<file path="src/rtl/videocard_pkg.sv">
// Shared definitions for the videocard dispatch block: the control register
// map, the per-core state encoding and a counter-width helper.
package videocard_pkg;

    localparam logic [1:0] ADDR_START    = 2'd0;
    localparam logic [1:0] ADDR_DONE     = 2'd1;
    localparam logic [1:0] ADDR_IRQ_MASK = 2'd2;
    localparam logic [1:0] ADDR_ERROR    = 2'd3;

    typedef enum logic {
        ST_IDLE = 1'b0,
        ST_RUN  = 1'b1
    } core_state_t;

    // A disabled timeout still needs a legal one-bit counter.
    function automatic int cnt_width(input int timeout);
        return (timeout > 0) ? $clog2(timeout + 1) : 1;
    endfunction

endpackage

</file>
<file path="src/rtl/videocard_core_ctl.sv">
// Per-core IDLE/RUN controller with run-cycle timeout counter.
//   state   | meaning
//   ST_IDLE | core not running; accepts a start request
//   ST_RUN  | core running; waits for finish or timeout
module videocard_core_ctl
    import videocard_pkg::*;
#(
    parameter int TIMEOUT = 65535
) (
    input  logic clk,
    input  logic rst_n,
    input  logic i_start,
    input  logic i_finish,
    output logic o_run,
    output logic o_go,
    output logic o_start_pulse,
    output logic o_done_set,
    output logic o_err_set
);

    localparam int              CNT_W   = cnt_width(TIMEOUT);
    localparam logic [CNT_W-1:0] CNT_TC  = CNT_W'((TIMEOUT > 0) ? TIMEOUT - 1 : 0);
    localparam logic [CNT_W-1:0] CNT_SAT = CNT_W'(TIMEOUT);

    core_state_t      r_state;
    core_state_t      w_state_nxt;
    logic [CNT_W-1:0] r_cnt;
    logic             r_start_pulse;
    logic             w_tc;
    logic             w_go;
    logic             w_done_set;
    logic             w_err_set;

    // Timeout fires on the edge that completes TIMEOUT cycles spent in RUN.
    assign w_tc = (TIMEOUT > 0) && (r_state == ST_RUN) && (r_cnt == CNT_TC);

    always_comb begin
        w_state_nxt = r_state;
        w_go        = 1'b0;
        w_done_set  = 1'b0;
        w_err_set   = 1'b0;
        case (r_state)
            ST_IDLE: begin
                if (i_start) begin
                    w_go        = 1'b1;
                    w_state_nxt = ST_RUN;
                end
            end
            ST_RUN: begin
                if (i_finish) begin
                    w_done_set  = 1'b1;
                    w_state_nxt = ST_IDLE;
                end else if (w_tc) begin
                    w_err_set   = 1'b1;
                    w_state_nxt = ST_IDLE;
                end
            end
            default: w_state_nxt = ST_IDLE;
        endcase
    end

    always_ff @(posedge clk or negedge rst_n) begin
        if (!rst_n) begin
            r_state       <= ST_IDLE;
            r_cnt         <= '0;
            r_start_pulse <= 1'b0;
        end else begin
            r_state       <= w_state_nxt;
            r_start_pulse <= w_go;
            if ((TIMEOUT > 0) && (r_state == ST_RUN)) begin
                if (r_cnt != CNT_SAT) begin
                    r_cnt <= r_cnt + CNT_W'(1);
                end
            end else begin
                r_cnt <= '0;
            end
        end
    end

    assign o_run         = (r_state == ST_RUN);
    assign o_go          = w_go;
    assign o_start_pulse = r_start_pulse;
    assign o_done_set    = w_done_set;
    assign o_err_set     = w_err_set;

endmodule

</file>
<file path="src/rtl/videocard_dispatch.sv">
// Host-facing dispatcher: START/DONE/IRQ_MASK/ERROR register file, per-core
// start/finish handshakes and a masked, registered host interrupt.
module videocard_dispatch
    import videocard_pkg::*;
#(
    parameter int CORES      = 4,
    parameter int WIDTH_CTRL = 8,
    parameter int TIMEOUT    = 65535
) (
    input  logic                  clk,
    input  logic                  reset_sink_reset_n,
    input  logic [1:0]            address_control,
    input  logic                  read_control,
    input  logic                  write_control,
    input  logic [WIDTH_CTRL-1:0] data_in_control,
    output logic [WIDTH_CTRL-1:0] data_out_control,
    output logic [CORES-1:0]      interrupt_start,
    input  logic [CORES-1:0]      interrupt_finish,
    output logic                  irq
);

    logic [CORES-1:0]      w_run;
    logic [CORES-1:0]      w_go;
    logic [CORES-1:0]      w_start_pulse;
    logic [CORES-1:0]      w_done_set;
    logic [CORES-1:0]      w_err_set;
    logic [CORES-1:0]      w_start_req;
    logic [CORES-1:0]      w_done_clr;
    logic [CORES-1:0]      w_err_clr;
    logic [CORES-1:0]      w_wdata;
    logic [CORES-1:0]      r_done;
    logic [CORES-1:0]      r_err;
    logic [CORES-1:0]      r_mask;
    logic [WIDTH_CTRL-1:0] r_dout;
    logic [WIDTH_CTRL-1:0] w_rd_data;
    logic                  r_active;
    logic                  r_irq;
    logic                  w_wr_ok;
    logic                  w_unused;

    assign w_unused = &{1'b0, data_in_control};
    assign w_wdata  = data_in_control[CORES-1:0];

    // Writes are dropped in the first cycle after reset release.
    assign w_wr_ok     = write_control && r_active;
    assign w_start_req = (w_wr_ok && address_control == ADDR_START) ? w_wdata : '0;
    assign w_done_clr  = (w_wr_ok && address_control == ADDR_DONE)  ? w_wdata : '0;
    assign w_err_clr   = (w_wr_ok && address_control == ADDR_ERROR) ? w_wdata : '0;

    for (genvar g = 0; g < CORES; g++) begin : g_core
        videocard_core_ctl #(
            .TIMEOUT(TIMEOUT)
        ) u_core (
            .clk          (clk),
            .rst_n        (reset_sink_reset_n),
            .i_start      (w_start_req[g]),
            .i_finish     (interrupt_finish[g]),
            .o_run        (w_run[g]),
            .o_go         (w_go[g]),
            .o_start_pulse(w_start_pulse[g]),
            .o_done_set   (w_done_set[g]),
            .o_err_set    (w_err_set[g])
        );
    end

    always_comb begin
        w_rd_data = '0;
        case (address_control)
            ADDR_START:    w_rd_data = WIDTH_CTRL'(w_run);
            ADDR_DONE:     w_rd_data = WIDTH_CTRL'(r_done);
            ADDR_IRQ_MASK: w_rd_data = WIDTH_CTRL'(r_mask);
            ADDR_ERROR:    w_rd_data = WIDTH_CTRL'(r_err);
            default:       w_rd_data = '0;
        endcase
    end

    // Status sets from the cores take priority over host write-1-to-clear.
    always_ff @(posedge clk or negedge reset_sink_reset_n) begin
        if (!reset_sink_reset_n) begin
            r_active <= 1'b0;
            r_done   <= '0;
            r_err    <= '0;
            r_mask   <= '0;
            r_dout   <= '0;
            r_irq    <= 1'b0;
        end else begin
            r_active <= 1'b1;
            r_done   <= (r_done & ~w_done_clr & ~w_go) | w_done_set;
            r_err    <= (r_err & ~w_err_clr & ~w_go) | w_err_set;
            if (w_wr_ok && address_control == ADDR_IRQ_MASK) begin
                r_mask <= w_wdata;
            end
            if (read_control) begin
                r_dout <= w_rd_data;
            end
            r_irq <= |((r_done | r_err) & r_mask);
        end
    end

    assign data_out_control = r_dout;
    assign interrupt_start  = w_start_pulse;
    assign irq              = r_irq;

endmodule

</file>
<file path="config.mk">
export PLATFORM = ihp-sg13g2
export DESIGN_NAME = videocard_dispatch
export DESIGN_NICKNAME = d
export VERILOG_FILES = /design/src/rtl/videocard_pkg.sv /design/src/rtl/videocard_core_ctl.sv /design/src/rtl/videocard_dispatch.sv
export SDC_FILE = /design/constraint.sdc
export NUM_CORES = 1
export LEC_CHECK = 0
export BUFFER_PORTS_ARGS = -buffer_cell sg13g2_buf_2
export CAP_MARGIN = 0
export CORE_MARGIN = 18
export CORE_UTILIZATION = 64
export DETAILED_ROUTE_END_ITERATION = 12
export PLACE_DENSITY = 0.93
export SYNTH_ARGS = -nofsm -noshare
export SYNTH_HDL_FRONTEND = slang
export SYNTH_SLANG_ARGS = --single-unit
</file>
<file path="constraint.sdc">
create_clock -name clk -period 3.45 [get_ports clk]
set_input_delay 0.1725 -clock clk [delete_from_list [all_inputs] [get_ports clk]]
set_output_delay 0.1725 -clock clk [all_outputs]
set_load 0.01 [all_outputs]
</file>
; ---- After elaboration in Yosys (flattened, before gate mapping)
; Index checks and enable logic that the tools add are counted.
[word_totals]
regBits = 94
out_inout_bits = 13
[classes]
n_addsub = 4
eq_ne = 15
muxes = 52
n_bitwise = 15
reduce_logical = 11
[ops]
columns = cell, count
row1 = 2-to-1 mux 16 bit, 8
row2 = "adder 16 x 1 -> 16 bit, second input constant", 4
row3 = "equality test 16 bit, second input constant", 4
row4 = "inequality test 16 bit, second input constant", 4
row5 = 2-to-1 mux 1 bit, 36
row6 = case mux 8 bit (4 select lines), 1
row7 = bitwise AND 4 bit, 5
row8 = 2-to-1 mux 4 bit, 3
row9 = NOT 4 bit, 3
row10 = bitwise OR 4 bit, 3
row11 = logical AND 1 bit, 9
row12 = "inequality test 2 bit, second input constant", 4
row13 = case mux 1 bit (2 select lines), 4
row14 = "equality test 2 bit, second input constant", 2
row15 = NOT 1 bit, 4
row16 = OR reduction 4 bit, 1
row17 = "equality test 2 x 1 -> 1 bit, second input constant", 1
row18 = zero test 2 bit, 1

; ---- Logic depth before layout (Yosys ltp)
; Gate-level depths: netlist of the first run.
[depth]
word_depth = 8
depth_mapped = 6
ltp_nobuf = 4

; ---- By module
; From an unflattened synthesis of the first run, not the netlist that was laid out.
[hier_totals]
cells_unflattened = 487
area_unflattened_um2 = 8170.1
[modules_own_cells]
columns = mod, instances, cells_per_inst, area_each_um2
row1 = videocard_core_ctl, 4, 98, 1618.4
row2 = videocard_dispatch, 1, 95, 1696.3

; ---- Least setup slack after synthesis of the first run
; No wires, ideal clock.
[synth_timing]
path_kind = flip-flop to flip-flop
startpoint = register g_core[3].u_core.r_cnt[4]
endpoint = register g_core[3].u_core.r_state
setup_ps = 119
t_arrival_ps = 978
t_required_ps = 3331
slack_ps = 2353
path_stages_with_launch = 6
path_buffers = 1
period_less_slack_ps = 1097
path_cell_list = dfrbpq_1 buf_8 nand4_1 nor4_2 nand4_1 a21o_1
[synth_between]
elab_chain_len = 5
[synth_rtl]
columns = element, line_no
row1 = start: declaration, videocard_core_ctl.sv:27  ; logic [CNT_W-1:0] r_cnt;
row2 = start signal: assignment, videocard_core_ctl.sv:72  ; r_cnt <= r_cnt + CNT_W'(1);
row3 = equality test 16 bit, videocard_core_ctl.sv:35  ; assign w_tc = (TIMEOUT > 0) && (r_state == ST_RUN) && (r_cnt == CNT_TC);
row4 = logical AND 1 bit, videocard_core_ctl.sv:35
row5 = 2-to-1 mux 1 bit, videocard_core_ctl.sv:53  ; end else if (w_tc) begin
row6 = 2-to-1 mux 1 bit, videocard_core_ctl.sv:50  ; if (i_finish) begin
row7 = case mux 1 bit (2 select lines), videocard_core_ctl.sv:42  ; case (r_state)
row8 = net g_core[3].u_core.w_state_nxt, videocard_core_ctl.sv:26  ; core_state_t w_state_nxt;
row9 = end signal: assignment, videocard_core_ctl.sv:68  ; r_state <= w_state_nxt;
row10 = end: declaration, videocard_core_ctl.sv:25  ; core_state_t r_state;
; The timed path passes the listed nets, and every way through them passes these cells.
; A chain may end at the register's enable or synchronous reset.

; ---- Worst setup path after layout of the first run
[layout_timing]
startpoint = register g_core[1].u_core.r_cnt[13]
endpoint = register g_core[1].u_core.r_cnt[7]
[layout_between]
elab_chain_len = 2
[layout_rtl]
columns = element, line_no
row1 = start: declaration, videocard_core_ctl.sv:27
row2 = start signal: assignment, videocard_core_ctl.sv:72
row3 = inequality test 16 bit, videocard_core_ctl.sv:71  ; if (r_cnt != CNT_SAT) begin
row4 = inequality test 2 bit (no line), n/a
; No other way between the ends.

==> metrics, run 1 <==
status complete, but fails checks; failing checks max-fanout violations; Crit Reg-Reg Endpoint g_core[1].u_core.r_cnt[7]; Placed Instance Area 0.00840 mm2; placement row count 29; clock buffer depth 2; peak supply drop approximately 2.6 mV; Reg-to-Reg Start g_core[1].u_core.r_cnt[13]; WHS Path Cells 3; DRC 0; final WL 13100 um; top post-synthesis cells by count dfrbpq_1, o21ai_1, a21oi_1, buf_1, nor2_1; PwrDens 246 mW/mm2; gr ovfl total 0; Area contributors post-synth dfrbpq_1, o21ai_1, a21oi_1; Setup-failing EPs final 0; Clk Latency, worst-skew pair 0.33 ns; clock root cell buf_4; area share of the largest cell type after synthesis a little over half; setup ws final 2.12 ns; area leader, netlist dfrbpq_1; Hold Path End r_done[0]; tap cell count 0; Finished Cell Area 0.00889 mm2; H-tree Lvls 4; hold_ws 0.0395 ns; Post CTS Setup Buffer Count 0; synthesized area 0.00829 mm2; mean post-synth cell area approximately 17 um2; Critical Path Fanout Max 8; final std cells w/o fill 516; Fin Setup TNS 0 ns; Buffers on Ports 22; R2R depth 4; Final Hold Viols 0; worst setup path class reg -> reg; Die Height 150 um; Core ar. 0.0124 mm2; initial antenna violation count 0; vias in the first global route approximately 3500; cts bufs inserted 17; ys flop type dfrbpq_1; Final Cycle Share 38.6%; GPL Wtd Cong 0.481; CTS tree built; P&R area growth vs syn 7.13%; Ant. Diodes 0; post-place setup slack 2.11 ns; Worst Setup SP g_core[1].u_core.r_cnt[13]; via count 3643; Layout fillers ~530; area of the die 0.0225 mm2; drt first pass iters 5; clock slew seen by the registers of the worst setup and hold paths 0.04 ns; Final Skew 0.00301 ns; largest net degree at the start of global routing 17; Routed Antenna Nets 0; Hold Path Class in -> reg; Least-Margin Pin Slew 0.360 ns; Critical Path End Type flop; Tmin final 1.33 ns; multi-input logic area 0.00345 mm2; Placed Instances 489; Synth Instances 477; DRT iter0 DRCs 326; initial core utilization 66.8%; drt wl/cell 25.3 um; Worst EP required 3.64 ns; DP Wirelength 9640 um; Netlist cell types 33; Slew HR about 86%; sequential-to-total area share from yosys stat 53.2%; first-pass GRT wire length 21200 um; chip width ~150 um; worst hold start interrupt_finish[0]; CP Launch Type flop; # IOs 31; nets between 500 and 600; total power between 2 and 2.5 mW; FF-to-FF setup slack 2.12 ns; Core Util, Final 71.6%; max-fanout violation count 1; ratio of cells with drive above 1 in the final layout 8.91%; CTS Sinks 90; final-report max-slew violation count 0; FF+latch area 0.00441 mm2; Vias/cell 7.06; Synthesis Warnings 1; CP Data Arrival Time roughly 1.5 ns; FMAX around 750 MHz; Yosys reg bits 90; Global Route Usage Sum 8.21%; RSZ-0062 raised after global routing no; LEAKAGE ~270 nW; maximum capacitance violations 0; count leader, synth dfrbpq_1
-- critical path, stage by stage (launching register included) --
cell and delay (ns):
dfrbpq_1 0.23, nand4_1 0.26, nor2_2 0.21, nand3_1 0.34, a22oi_1 0.15
-- worst max-delay path by stage --
stage | to | slack, ns | cells past startpoint
6_report | g_core[1].u_core.r_cnt[7] | 2.12 | 4
4_1_cts | g_core[1].u_core.r_cnt[7] | 2.13 | 4
5_1_grt | g_core[1].u_core.r_cnt[7] | 1.97 | 4
2_1_floorplan | g_core[3].u_core.o_run | 2.35 | 5
3_5_place_dp | g_core[1].u_core.r_cnt[14] | 2.11 | 5
3_3_place_gp | g_core[1].u_core.r_cnt[15] | 2.14 | 5
-- per-layer routing --
metal	wire (um)	GRT usage [%]	vias up
Metal5	7	0	-
Metal4	832	0.600	4
Metal3	5250	11.7	169
Metal2	6980	21.8	1637
Metal1	-	-	1833
-- repair_timing --
action,in CTS,in global routing
endpoints found under the setup margin,0,0
hold endpoints to repair,4,0
hold buffers,4,0
gates resized for setup,0,0
-- cells by family (layout without fill, tap and decap cells) --
group | count (synthesis) | count (layout) | synth area share [%]
multiplexers | 20 | 20 | 5.34
XOR/XNOR | 9 | 9 | 1.58
buffers and inverters | 61 | 97 | 5.10
AND/OR/NAND/NOR | 194 | 194 | 23.3
other | 2 | 5 | 0.175
flip-flops | 90 | 90 | 53.2
AO/OA/AOI/OAI | 101 | 101 | 11.3
-- power breakdown --
group / internal [mW] / total (mW) / switching [mW]
registers: 1.46 / 1.49 / 0.0208
clock network: 0.354 / 0.605 / 0.250
logic: 0.0438 / 0.0947 / 0.0508
-- cells in the final DEF, fill, tap and decap left out, drive strengths merged --
master        n
nor3         24
tiehi         1
dlygate4sd3   4
and4         12
nor2b         3
a22oi         2
nor2         31
and3          8
a21o          5
buf          62
nor4          9
tielo         4
and2         20
inv          31
nand4        21
nand2b        5
or3           4
a21oi        40
o21ai        54
or4           7
nand2        23
or2           1
nand3        23
xnor2         3
nand3b        3
mux2         16
xor2          6
mux4          4
dfrbpq       90
-- final cells by class --
class | instances | share of cell area [%]
tie cells | 5 | 0.408
flip-flops and latches | 90 | 49.6
clock buffers | 17 | 4.41
multi-input cells | 324 | 38.8
clock inverters | 6 | 0.368
inverters | 25 | 1.53
repair buffers | 49 | 4.86
-- registers in the layout, indices dropped and copies added (netlist names) --
name,count
data_out_control,4
g_core.u_core.o_run,4
g_core.u_core.o_start_pulse,4
g_core.u_core.r_cnt,64
irq,1
r_active,1
r_done,4
r_err,4
r_mask,4
Note: power is estimated with default switching activity, not from simulation.
==> run 2: changes to the inputs <==
- CORE_UTILIZATION: 64 -> 60
- PLACE_DENSITY: 0.93 -> 0.88
- clock period: 3.45 -> 1.4 ns (I/O delays scaled with it)
==> run 2 against run 1 <==
  * The flow still finishes with violations (max-fanout violations)
  * Non-clock buffer count is 15 higher
  * Sequential cell count unchanged
  * Register-to-register slack worse by 2.0 ns
  * Maximum frequency grew 6.1%
  * Routed wire length decreased by 1.9%
==> metrics, run 2 (synthesized netlist as in run 1, its figures left out) <==
Worst EP required 1.59 ns (-2.05 ns); final-report max-slew violation count 0 (unchanged); Largest Register g_core.u_core.r_cnt; commonest non-fill, non-tap cells in the layout dfrbpq_1, o21ai_1, a21oi_1; Final Skew 0.00428 ns (+0.00128 ns); Global Route Usage Sum 7.86% (-0.35 points); Fin Setup TNS 0 ns (unchanged); commonest non-fill, non-tap cell in the layout dfrbpq_1; clock buffer depth 2 (unchanged); gr ovfl total 0 (unchanged); RSZ-0062 raised after global routing no; Vias/cell 6.86 (-2.8%); Die Height 154 um (+2.5%); area of the die 0.0236 mm2 (+5.0%); ratio of cells with drive above 1 in the final layout 9.23% (+0.31 points); drt first pass iters 4 (-1); largest net degree at the start of global routing 17 (unchanged); clock root cell buf_4; Setup-failing EPs final 0 (unchanged); LEAKAGE 313 nW (+14%); Largest register FFs 64 (unchanged); Placed Instance Area 0.00845 mm2 (+0.65%); GPL Wtd Cong 0.503 (+4.6%); worst setup path class reg -> reg; Tmin final 1.26 ns (-0.0772 ns); FMAX 796 MHz (+6.1%); Core ar. 0.0133 mm2 (+7.0%); CTS Sinks 90 (unchanged); Slew HR 86.7% (+1.0 points); cts repair resizes 0 (unchanged); Finished Cell Area 0.00907 mm2 (+2.1%); Least-Margin Pin Slew 0.334 ns (-0.0260 ns); Clk Latency, worst-skew pair 0.34 ns (about the same); CP Launch Type flop; post-place setup slack 0.100 ns (-2.01 ns); status complete, but fails checks; Final Cycle Share 89.7% (+51 points); initial core utilization 62.4% (-4.3 points); max-fanout violation count 1 (unchanged); maximum capacitance violations 0 (unchanged); placement row count 30 (+3.4%); Critical Path End Type flop; DRC 0 (unchanged); Hold Path Class in -> reg; tap cell count 0 (unchanged); Ant. Diodes 0 (unchanged); nets 545 (+2.8%); final WL 12800 um (-1.9%); P&R area growth vs syn 9.34%; via count 3644 (+0.027%); clock slew seen by the registers of the worst setup and hold paths 0.03 ns (about the same); # IOs 31 (unchanged); CTS tree built; DRT iter0 DRCs 219 (-33%); chip width 154 um (+2.5%); CP Data Arrival Time 1.45 ns (-0.07 ns); H-tree Lvls 4 (unchanged); Critical Path Fanout Max 7 (-1); Routed Antenna Nets 0 (unchanged); Buffers on Ports 22 (unchanged); setup ws final 0.144 ns (-1.97 ns); DP Wirelength 9620 um (-0.21%); failing checks max-fanout violations; Final Hold Viols 0 (unchanged); drt wl/cell 24.1 um (-4.7%); PwrDens 597 mW/mm2 (+140%); first-pass GRT wire length 22000 um (+3.5%); cts bufs inserted 17 (unchanged); vias in the first global route 3607 (+1.9%); peak supply drop 6.19 mV (+140%); initial antenna violation count 0 (unchanged); total power 5.42 mW (+150%)
-- run 2: cell types whose count changed in the layout (fill, tap and decap cells not counted), sizes merged --
cell / change
buf: +8
dlygate4sd3: +7
-- run 2: layout make-up --
class	instances	area [um2]
tie cells	5	36.3
fillers	616	4210
flip-flops and latches	90	4410
inverters	25	136
clock inverters	6	32.7
multi-input cells	324	3450
clock buffers	17	392
repair buffers	64	615
-- run 2: path summary, 6_finish.rpt --
check                                           start                        endpoint  slack [ns]  cells after the start
min in group asynchronous          reset_sink_reset_n       g_core[1].u_core.r_cnt[3]        0.08                      2
max                        g_core[0].u_core.r_cnt[14]       g_core[0].u_core.r_cnt[2]        0.14                      4
min reg2reg                                  r_err[3]                        r_err[3]        0.31                      2
max in group asynchronous          reset_sink_reset_n       g_core[0].u_core.r_cnt[1]        0.97                      3
min                                address_control[1]  g_core[2].u_core.o_start_pulse        0.06                      3
max reg2reg                g_core[0].u_core.r_cnt[14]       g_core[0].u_core.r_cnt[2]        0.14                      4
-- run 2: per-layer routing --
layer / wire length, um / up-vias / GRT usage [%] / part of all wire (%)
Metal4: 437 / 0 / 0.136 / 3.4
Metal2: 6860 / 1659 / 21.1 / 54
Metal1: - / 1869 / - / -
Metal5: 0 / - / 0 / 0
Metal3: 5520 / 116 / 11.4 / 43
-- run 2: through the flow --
step / util (%) / std cells / hold slack [ns]
after floorplan: - / 480 / 0.151
after global placement: 63.6 / 496 / 0.231
after detailed placement: 63.6 / 496 / 0.229
after CTS: 68.2 / 530 / 0.0470
after global routing: 68.3 / 531 / 0.0508
final: 68.3 / 531 / 0.0641
-- run 2: power by group --
group | total (mW) | internal [mW] | switching, mW
logic | 0.247 | 0.120 | 0.127
clock network | 1.51 | 0.875 | 0.631
registers | 3.66 | 3.61 | 0.0546
total | 5.42 | 4.60 | 0.812
-- run 2: critical path: stages, from the launching register on --
cell	delay [ns]
dfrbpq_1	0.24
nand4_1	0.23
nor4_2	0.35
nor2_1	0.15
nor3_1	0.15
-- run 2: what timing repair did --
item | CTS | global route
endpoints found under the setup margin | 0 | 4
hold buffers | 11 | 0
hold endpoints to repair | 20 | 0
setup buffers | 0 | 1
==> run 3: changes to the inputs <==
- CORE_UTILIZATION: 60 -> 61
- CTS_BUF_LIST: unset -> sg13g2_buf_8
- PLACE_DENSITY: 0.88 -> 0.89
==> run 3 against run 2 <==
  * The run still ends with max-fanout violations unresolved
  * Final cell count is 1.7% lower
  * Sequential power barely moved
  * Combinational power down 8.1%
  * Non-clock buffer count down 9
  * Routed wire length is 2.9% lower
  * Critical path type unchanged
  * Critical endpoint is now g_core[0].u_core.r_cnt[3]
  * Largest power group unchanged
  * Highest routed layer is now Metal5
==> metrics, run 3 (synthesized netlist as in run 1, its figures left out) <==
maximum capacitance violations 0 (unchanged); Hold Path Class in -> reg; Die Height 153 um (-0.63%); Slowest-stage cell, CP nor4_2; DP Wirelength 9390 um (-2.4%); CTS tree built; Clk Latency, worst-skew pair 0.22 ns (-0.12 ns); Finished Cell Area 0.00892 mm2 (-1.6%); max-fanout violation count 1 (unchanged); Metal4 WL 528 um (+21%); CTS Sinks 90 (unchanged); Worst EP required 1.51 ns (-0.08 ns); cts bufs inserted 17 (unchanged); RSZ-0062 raised after global routing no; Worst Setup SP g_core[0].u_core.r_cnt[8]; Routed Antenna Nets 0 (unchanged); Final Hold Viols 0 (unchanged); Buffers on Ports 22 (unchanged); Largest register FFs 64 (unchanged); chip width 153 um (-0.63%); nets 536 (-1.7%); first-pass GRT wire length 21100 um (-4.3%); drt wl/cell 23.8 um (-1.2%); largest net degree at the start of global routing 17 (unchanged); FF-to-FF setup slack 0.16 ns (+0.02 ns); final-report max-slew violation count 0 (unchanged); area of the die 0.0233 mm2 (-1.3%); critical-path cell list nand4_1, nor4_2, nor2_1, mux2_1; Final Cycle Share 88.3% (-1.4 points); Global Route Usage Sum 7.66% (-0.19 points); failing checks max-fanout violations; Slew HR 87.7% (+0.99 points); commonest non-fill, non-tap cells in the layout dfrbpq_1, o21ai_1, a21oi_1; worst setup path class reg -> reg; PwrDens 606 mW/mm2 (+1.4%); initial core utilization 63.0% (+0.52 points); CP Buf/Inv Count 0 (unchanged); commonest non-fill, non-tap cell in the layout dfrbpq_1; DRT iter0 DRCs 248 (+13%); DRT Metal2 WL 6570 um (-4.3%); LEAKAGE 318 nW (+1.5%); placement row count 30 (unchanged); final std cells w/o fill 522 (-1.7%); Placed Instance Area 0.00846 mm2 (+0.11%); # IOs 31 (unchanged); cts repair resizes 0 (unchanged); Critical Path Fanout Max 7 (unchanged); WL Metal3 5330 um (-3.5%); DRC 0 (unchanged); clock slew seen by the registers of the worst setup and hold paths 0.03 ns (about the same); Tmin final 1.24 ns (-0.0197 ns); CP Data Arrival Time 1.34 ns (-0.11 ns); Placed Instances 497 (+0.20%); delay of the slowest critical-path stage 0.35 ns (about the same); worst hold start interrupt_finish[2]; final WL 12400 um (-2.9%); tap cell count 0 (unchanged); GPL Wtd Cong 0.481 (-4.5%); peak supply drop 5.67 mV (-8.4%); Least-Margin Pin Slew 0.309 ns (-0.0249 ns); initial antenna violation count 0 (unchanged); drt first pass iters 4 (unchanged); status complete, but fails checks; total power 5.40 mW (-0.22%); CP Launch Type flop; gr ovfl total 0 (unchanged); H-tree Lvls 4 (unchanged); clock root cell buf_8; Core ar. 0.0132 mm2 (-0.82%); critical path's top delay family simple AND/OR/NAND/NOR gates; Final Skew 0.00276 ns (-0.00153 ns); Fin Setup TNS 0 ns (unchanged); FMAX 809 MHz (+1.6%); ratio of cells with drive above 1 in the final layout 9.58% (+0.35 points); Ant. Diodes 0 (unchanged); P&R area growth vs syn 7.59%; Reg-to-Reg Start g_core[0].u_core.r_cnt[8]; Largest Register g_core.u_core.r_cnt; via count 3608 (-0.99%); clock buffer depth 2 (unchanged); Vias/cell 6.91 (+0.72%); Critical Path End Type flop; Setup-failing EPs final 0 (unchanged); vias in the first global route 3587 (-0.55%)
## run 3: cell type report
cell class / count / area (um2)
sequential: 90 / 4410
fill: 583 / 4250
multi-input combinational: 324 / 3450
timing repair buffer: 55 / 461
clock buffer: 17 / 401
inverter: 25 / 136
tie: 5 / 36.3
clock inverter: 6 / 32.7
## run 3: what timing repair did
item | in CTS | in global routing
setup buffers | 0 | 1
hold buffers | 1 | 0
endpoints found under the setup margin | 0 | 1
hold endpoints to repair | 1 | 0
## run 3: routing by layer
| metal | share of wire [%] | up-vias | GRT usage, % |
|---|---|---|---|
| Metal1 | - | 1857 | - |
| Metal2 | 53 | 1663 | 20.6 |
| Metal3 | 43 | 85 | 11.2 |
| Metal4 | 4.2 | 3 | 0 |
| Metal5 | 0.19 | - | 0 |
## run 3: metrics by stage
step / worst slack (ns) / hold WS [ns] / util (%)
after floorplan: 0.303 / 0.151 / -
after global placement: 0.178 / 0.241 / 64.2
after detailed placement: 0.120 / 0.242 / 64.2
after CTS: 0.105 / 0.00144 / 67.6
after global routing: 0.0307 / 0.00233 / 67.7
final: 0.164 / 0.00881 / 67.7
## run 3: report_power, final
part	internal [mW]	switching [mW]
Clock	0.896	0.618
Sequential	3.61	0.0500
Combinational	0.106	0.121
Total	4.61	0.789
## run 3: final timing paths
check                                       endpoint  cells past startpoint
setup / recovery           g_core[0].u_core.r_cnt[3]                      4
hold / removal                              r_err[2]                      2
setup reg to reg           g_core[0].u_core.r_cnt[3]                      4
hold reg to reg            g_core[1].u_core.r_cnt[8]                      2
max in group asynchronous  g_core[2].u_core.r_cnt[2]                      3
min in group asynchronous  g_core[3].u_core.r_cnt[5]                      1
